$ cat src/rtl/hex_display_driver.sv
// Two-digit time-multiplexed 7-segment driver with frame-synchronous value commit.
// Optional: define LEADING_ZERO_BLANK_EN to keep the high digit dark when its nibble is zero.
module hex_display_driver #(
    parameter logic [23:0] REFRESH_DIV  = 24'd50_000,
    parameter logic [7:0]  BLANK_CYCLES = 8'd4
) (
    input  logic       clk,
    input  logic       reset,
    input  logic [7:0] data_in,
    input  logic       flag_in,
    input  logic       load,
    output logic [6:0] seg_out,
    output logic       dp_out,
    output logic [1:0] digit_en,
    output logic       pending,
    output logic       frame_done
);

    typedef enum logic [1:0] {
        BLANK_LO = 2'd0,
        SHOW_LO  = 2'd1,
        BLANK_HI = 2'd2,
        SHOW_HI  = 2'd3
    } state_t;

    state_t      state_q;
    state_t      state_d;
    logic [23:0] cnt_q;
    logic [23:0] limit;
    logic        last;
    logic        commit;

    logic [7:0]  disp;
    logic        disp_flag;
    logic [7:0]  pend_data;
    logic        pend_flag;

    // Segment order {g,f,e,d,c,b,a}
    function automatic logic [6:0] seg_decode(input logic [3:0] nib);
        logic [6:0] s;
        s = 7'h00;
        case (nib)
            4'h0: s = 7'h3F;
            4'h1: s = 7'h06;
            4'h2: s = 7'h5B;
            4'h3: s = 7'h4F;
            4'h4: s = 7'h66;
            4'h5: s = 7'h6D;
            4'h6: s = 7'h7D;
            4'h7: s = 7'h07;
            4'h8: s = 7'h7F;
            4'h9: s = 7'h6F;
            4'hA: s = 7'h77;
            4'hB: s = 7'h7C;
            4'hC: s = 7'h39;
            4'hD: s = 7'h5E;
            4'hE: s = 7'h79;
            4'hF: s = 7'h71;
            default: s = 7'h00;
        endcase
        return s;
    endfunction

    always_comb begin
        limit = {16'd0, BLANK_CYCLES} - 24'd1;
        if (state_q == SHOW_LO || state_q == SHOW_HI) begin
            limit = REFRESH_DIV - 24'd1;
        end
        last   = (cnt_q == limit);
        commit = (state_q == SHOW_HI) && last;
    end

    // State and dwell counter
    always_ff @(posedge clk) begin
        if (reset) begin
            state_q <= BLANK_LO;
            cnt_q   <= 24'd0;
        end else begin
            state_q <= state_d;
            cnt_q   <= last ? 24'd0 : cnt_q + 24'd1;
        end
    end

    always_comb begin
        state_d    = state_q;
        seg_out    = 7'h00;
        dp_out     = 1'b0;
        digit_en   = 2'b00;
        frame_done = 1'b0;
        case (state_q)
            BLANK_LO: begin
                if (last) state_d = SHOW_LO;
            end
            SHOW_LO: begin
                if (last) state_d = BLANK_HI;
                digit_en = 2'b01;
                seg_out  = seg_decode(disp[3:0]);
                dp_out   = disp_flag;
            end
            BLANK_HI: begin
                if (last) state_d = SHOW_HI;
            end
            SHOW_HI: begin
                if (last) state_d = BLANK_LO;
                frame_done = commit;
`ifdef LEADING_ZERO_BLANK_EN
                if (disp[7:4] != 4'h0) begin
                    digit_en = 2'b10;
                    seg_out  = seg_decode(disp[7:4]);
                end
`else
                digit_en = 2'b10;
                seg_out  = seg_decode(disp[7:4]);
`endif
            end
            default: state_d = BLANK_LO;
        endcase
    end

    // Pending capture and frame-boundary commit; a load on the commit cycle survives into the next frame
    always_ff @(posedge clk) begin
        if (reset) begin
            disp      <= 8'h00;
            disp_flag <= 1'b0;
            pend_data <= 8'h00;
            pend_flag <= 1'b0;
            pending   <= 1'b0;
        end else begin
            if (commit && pending) begin
                disp      <= pend_data;
                disp_flag <= pend_flag;
            end
            if (load) begin
                pend_data <= data_in;
                pend_flag <= flag_in;
                pending   <= 1'b1;
            end else if (commit) begin
                pending   <= 1'b0;
            end
        end
    end

endmodule

$ cat config.mk
export PLATFORM = asap7
export DESIGN_NAME = hex_display_driver
export DESIGN_NICKNAME = d
export VERILOG_FILES = /design/src/rtl/hex_display_driver.sv
export SDC_FILE = /design/constraint.sdc
export NUM_CORES = 1
export LEC_CHECK = 0
export BUFFER_PORTS_ARGS = -buffer_cell BUFx4_ASAP7_75t_R
export CELL_PAD_IN_SITES_DETAIL_PLACEMENT = 0
export CELL_PAD_IN_SITES_GLOBAL_PLACEMENT = 2
export CORE_MARGIN = 1.5
export CORE_UTILIZATION = 41
export CORNER = WC
export CTS_BUF_LIST = BUFx2_ASAP7_75t_R BUFx4_ASAP7_75t_R BUFx8_ASAP7_75t_R
export CTS_CLUSTER_DIAMETER = 30
export CTS_CLUSTER_SIZE = 12
export DETAILED_ROUTE_END_ITERATION = 8
export PLACE_DENSITY_LB_ADDON = 0.1
export SKIP_CTS_REPAIR_TIMING = 1
export SLEW_MARGIN = 20
export SYNTH_ARGS = -nofsm -noshare
export SYNTH_HDL_FRONTEND = slang
export SYNTH_SLANG_ARGS = --single-unit
$ cat constraint.sdc
# times in ps, capacitances in fF
create_clock -name clk -period 742 [get_ports clk]
set_input_delay 148.4 -clock clk [delete_from_list [all_inputs] [get_ports clk]]
set_output_delay 148.4 -clock clk [all_outputs]
set_load 2 [all_outputs]
Word level (Yosys, flattened, before mapping)
Memory sizes are Yosys's and may differ from the RTL's. A register that Yosys moved wholly into a read port is not among the register bits.
Index checks and enable logic that the tools add are counted.
{ "totals": {"register_bits": 45, "latch_bits": 0, "ram_bits": 0, "mem_bits_ro": 224, "inputBits": 12, "output_inout_bits": 12, "word_cells": 41, "memories": 2} }
{ "memory_table": {"columns": ["memory", "depth", "word_bits", "read_ports", "rd_clocked_by_memory_dff", "wr", "line", "text"], "rows": [
  ["(name not given)", 16, 7, 1, 1, 0, "42", "case (nib)"],
  ["(name not given)", 16, 7, 1, 1, 0, "42", null]
]} }
{ "op_classes": {"addsub": 1, "n_mul": 0, "div_mod_pow": 0, "n_lt_le_gt_ge": 0, "n_eq_ne": 8, "shifts": 0, "mux": 16, "bitwise": 0, "reduce_logical": 7} }
{ "op_table": {"columns": ["operator", "count"], "rows": [
  ["$add A24 B1 Y24 const B", 1],
  ["$eq A24 B24 Y1", 1],
  ["$mux W16", 1],
  ["$mux W4", 4],
  ["$pmux W7 S2", 1],
  ["$mux W2", 4],
  ["$ne A2 B2 Y1 const B", 4],
  ["$pmux W2 S4", 1],
  ["$eq A2 B2 Y1 const B", 2],
  ["$mux W1", 4],
  ["$pmux W2 S2", 1],
  ["$reduce_and A4 Y1", 1],
  ["$eq A2 B1 Y1 const B", 1],
  ["$logic_and A1 B1 Y1", 2],
  ["$logic_not A2 Y1", 1],
  ["$reduce_bool A2 Y1", 1],
  ["$reduce_or A2 Y1", 1],
  ["$logic_or A1 B1 Y1", 1]
]} }

Logic depth before layout (Yosys ltp)
{ "depth": {"depth_word": 8, "ltp_mapped": 11, "ltp_nobuf": 8} }

Worst setup path after synthesis
No wires, ideal clock.
{ "synth_path": {"kind": "flip-flop to flip-flop", "startpoint": "register cnt_q[1]", "endpoint": "register cnt_q[23]", "arrival_time_ps": 611.5, "path_slack_ps": 102.9, "stages_incl_launch_ff": 8, "n_path_buf": 0, "cell_sequence": "DFFHQNx1 OR5x2 OR5x2 OR5x2 OR4x2 OR3x1 XOR2x2 AND2x4"} }
{ "synth_between": {"elab_chain_len": 2, "word_cells_on_any_way": 3, "cone_classes": "add/sub (1); eq/ne (1); reduce/logical (1)"} }
{ "synth_lines": {"columns": ["item", "line", "text"], "rows": [
  ["from (decl)", "28", "logic [23:0] cnt_q;"],
  ["from (signal assigned)", "80", "cnt_q <= last ? 24'd0 : cnt_q + 24'd1;"],
  ["parallel branches: the longest is 2 deep, another holds $add A24 B1 Y24", null, null]
]} }
Parallel ways; which one is timed is not known.
A chain may end at the register's enable or synchronous reset.

Final worst setup path
Ends and elaborated chain as after synthesis.

==> results.txt <==
Initial DRC count -> 78
Fraction of synthesized cell area in xor and xnor cells -> 2.65%
Die footprint -> 173 sq um
Cell count after synthesis -> 326
# port buffers -> 23
Most common cell after layout, fill and taps aside -> DFFHQNx1
Crit-path max FO -> 6
Final cycle utilization of the critical path -> 89.2%
Layout Skew -> 9.61 ps
Final net count -> 336
Worst R2R Start -> cnt_q[1]
Synthesis warning total -> 1
Setup-failing EPs final -> 0
Top post-synthesis cells by area -> DFFHQNx1 41%, NAND2x1 8.1%, OA211x2 6.3%, BUFx2 5.7%, AND3x1 4.8%
Worst-Skew Late Latency -> 91 ps
CTS sink cnt -> 59
Final Hold Fails -> 0
Switching Share -> 24.2%
Routed vias -> 2,687
First-pass GRT wire length -> 1150 um
H-tree levels -> 3
Core area -> 101 sq um
Pwr dens -> 2880 mW/mm^2
Pleak -> 599 nW
Mapped Area -> 42.3 sq um
Vias in the first global route -> 2,457
Share of layout cells above drive strength 1 -> 35.2%
Int Power -> 0.0000983 W
Total Routing Usage GR -> 4.97%
FF-to-FF path depth -> 7
Remaining Overflow, GRT -> 0
Max_cap viols -> 0
Sw Pwr -> 0.0000315 W
Critical path data required time -> 814 ps
Mapped Avg Cell Area -> 0.130 sq um
M2 WL -> 346 um
Pin count of the biggest net entering global routing -> 23
Area Growth Syn to Fin -> 6.99%
Most frequent cells in the layout -> 59 x DFFHQNx1, 39 x NAND2x1, 23 x OA211x2, 23 x AND3x1, 23 x BUFx4
Routed M4 length -> 46 um
F_max -> 1510 MHz
Routability cong. -> 0.498
CTS tree -> built
DP HPWL -> 489 um
Crit end category -> flip-flop
Final core occ -> 44.9%
Via density -> 6.70
Hold crit path type -> reg2reg
CP Launch Type -> flip-flop
Distinct cells, synth -> 31
1st-pass router iterations -> 3
Std cell rows -> 37
N_diodes -> 0
Reg2reg setup slack -> 80 ps
Number of remaining DRC errors -> 0
Synth top area share -> 40.6%
Max IR drop VDD -> 0.000845 V
FF+latch count, synth -> 59
Adder-cell area share of the yosys netlist -> 0.620%
ANT nets after route -> 0
Worst Setup Path Type -> reg2reg
Largest family of logic cells by synthesized area -> simple AND/OR/NAND/NOR gates
Area share of and/or/nand/nor cells after synthesis -> 33.6%
Complex-gate fraction of the synthesized area -> 13.1%
Minimum clock period -> 662 ps
Critical Path Source -> cnt_q[1]
Seq/Total Area, Yosys -> 40.6%
Clock transition at path regs -> 42 ps
Crit path arrival time -> 734 ps
Max-slew violation count -> 0
Combinational Power Share -> 8.7%
CP endpoint -> cnt_q[23]
Detailed Route WL -> 699 um
Flop pwr share -> 58.9%
Maximum root-to-sink buffer count -> 2
Width of the die -> 13.2 um
Total Neg Setup Slack -> 0 ps
Num CTS Buffers -> 9
Status -> finished, final reports clean
M3 WL -> 288 um
Max-Slew Margin vs Limit -> 30.3%
Least-Margin Pin Slew -> 223 ps
Area leader, netlist -> DFFHQNx1
Clk network pwr share -> 32.4%
Ports -> 24
Die H -> 13.2 um
Starting density of the core -> 42.0%
R2r endpoint -> cnt_q[23]
Root buffer cell -> BUFx2
Wire length per cell -> 1.74 um
RSZ-0062 raised after global routing -> false
Synthesized Nets -> 338
[through the flow]
| stage | setup WS [ps] | hold slack, ps | instances | total power [W] | instance area (sq um) |
|---|---|---|---|---|---|
| 6_report | 79.9 | 88.6 | 401 | 0.000130 | 45.3 |
| 5_1_grt | 55.0 | 85.6 | 401 | 0.000135 | 45.3 |
| 4_1_cts | 76.9 | 88.3 | 401 | 0.000132 | 45.3 |
| 3_5_place_dp | 84.1 | 89.0 | 387 | 0.0000914 | 44.1 |
| 3_3_place_gp | 88.2 | 88.7 | 387 | 0.0000914 | 44.1 |
| 2_1_floorplan | 103 | 95.9 | 326 | 0.0000895 | 42.3 |
[power by group through the flow]
stage | sequential, W | combinational [W] | clock (W)
2_1_floorplan | 0.0000799 | 0.00000962 | 0
3_3_place_gp | 0.0000799 | 0.0000115 | 0
3_5_place_dp | 0.0000799 | 0.0000115 | 0
4_1_cts | 0.0000768 | 0.0000115 | 0.0000433
5_1_grt | 0.0000769 | 0.0000120 | 0.0000457
6_report | 0.0000768 | 0.0000114 | 0.0000423
[cell usage after synthesis]
cell type,number
DFFHQNx1,59
XNOR2x2,3
XOR2x2,4
OA211x2,23
BUFx2,33
INVx2,4
AND5x1,8
AOI211x1,2
OR2x4,1
AND4x1,15
BUFx3,7
OR4x2,1
MAJx2,2
OR3x2,2
OA21x2,11
OAI21x1,4
NAND2x1,39
NAND3x1,1
AND2x4,1
INVx1,16
AND2x2,8
OR4x1,15
AO21x1,2
OR5x2,3
AO211x2,1
NOR2x1,6
AOI21x1,2
AOI22x1,2
AND3x1,23
OR3x1,18
OR2x2,10
[kinds of logic after synthesis]
| group | count (synthesis) |
|---|---|
| AOI/OAI and AO/OA | 47 |
| adders and majority gates | 2 |
| xor gates and xnor gates | 7 |
| buffers and inverters | 60 |
| and+or+nand+nor | 151 |
| DFF | 59 |
[layout make-up]
class / count / area, sq um
fill: 532 / 55.6
multi-input combinational: 207 / 21.2
sequential: 59 / 17.2
timing repair buffer: 27 / 2.64
tap: 74 / 2.16
clock buffer: 11 / 1.01
inverter: 20 / 0.933
clock inverter: 3 / 0.175
[routing by layer]
layer | GRT usage [%] | share of wire (%) | vias up
M1 | - | - | 1131
M2 | 12.5 | 49 | 1458
M3 | 8.18 | 41 | 81
M4 | 1.96 | 6.6 | 17
M5 | 1.94 | 2.4 | 0
M6 | 0 | 0 | 0
M7 | 0 | 0 | -
[critical path: stages, from the launching register on]
cell	delay, ps
DFFHQNx1	111
OR5x2	110
OR5x2	106
OR5x2	103
OR4x2	85
OR3x1	51
XOR2x2	52
AND2x4	26
[how the worst min path moves through the flow]
stage	start	to	slack, ps	cells after the start
floorplan	cnt_q[16]	cnt_q[16]	96	1
CTS	state_q[1]	state_q[1]	88	1
global route	reset	pending	86	2
finish	state_q[1]	state_q[1]	89	1
global placement	state_q[1]	state_q[1]	89	1
detailed placement	state_q[1]	state_q[1]	89	1
Note: power is estimated with default switching activity, not from simulation.
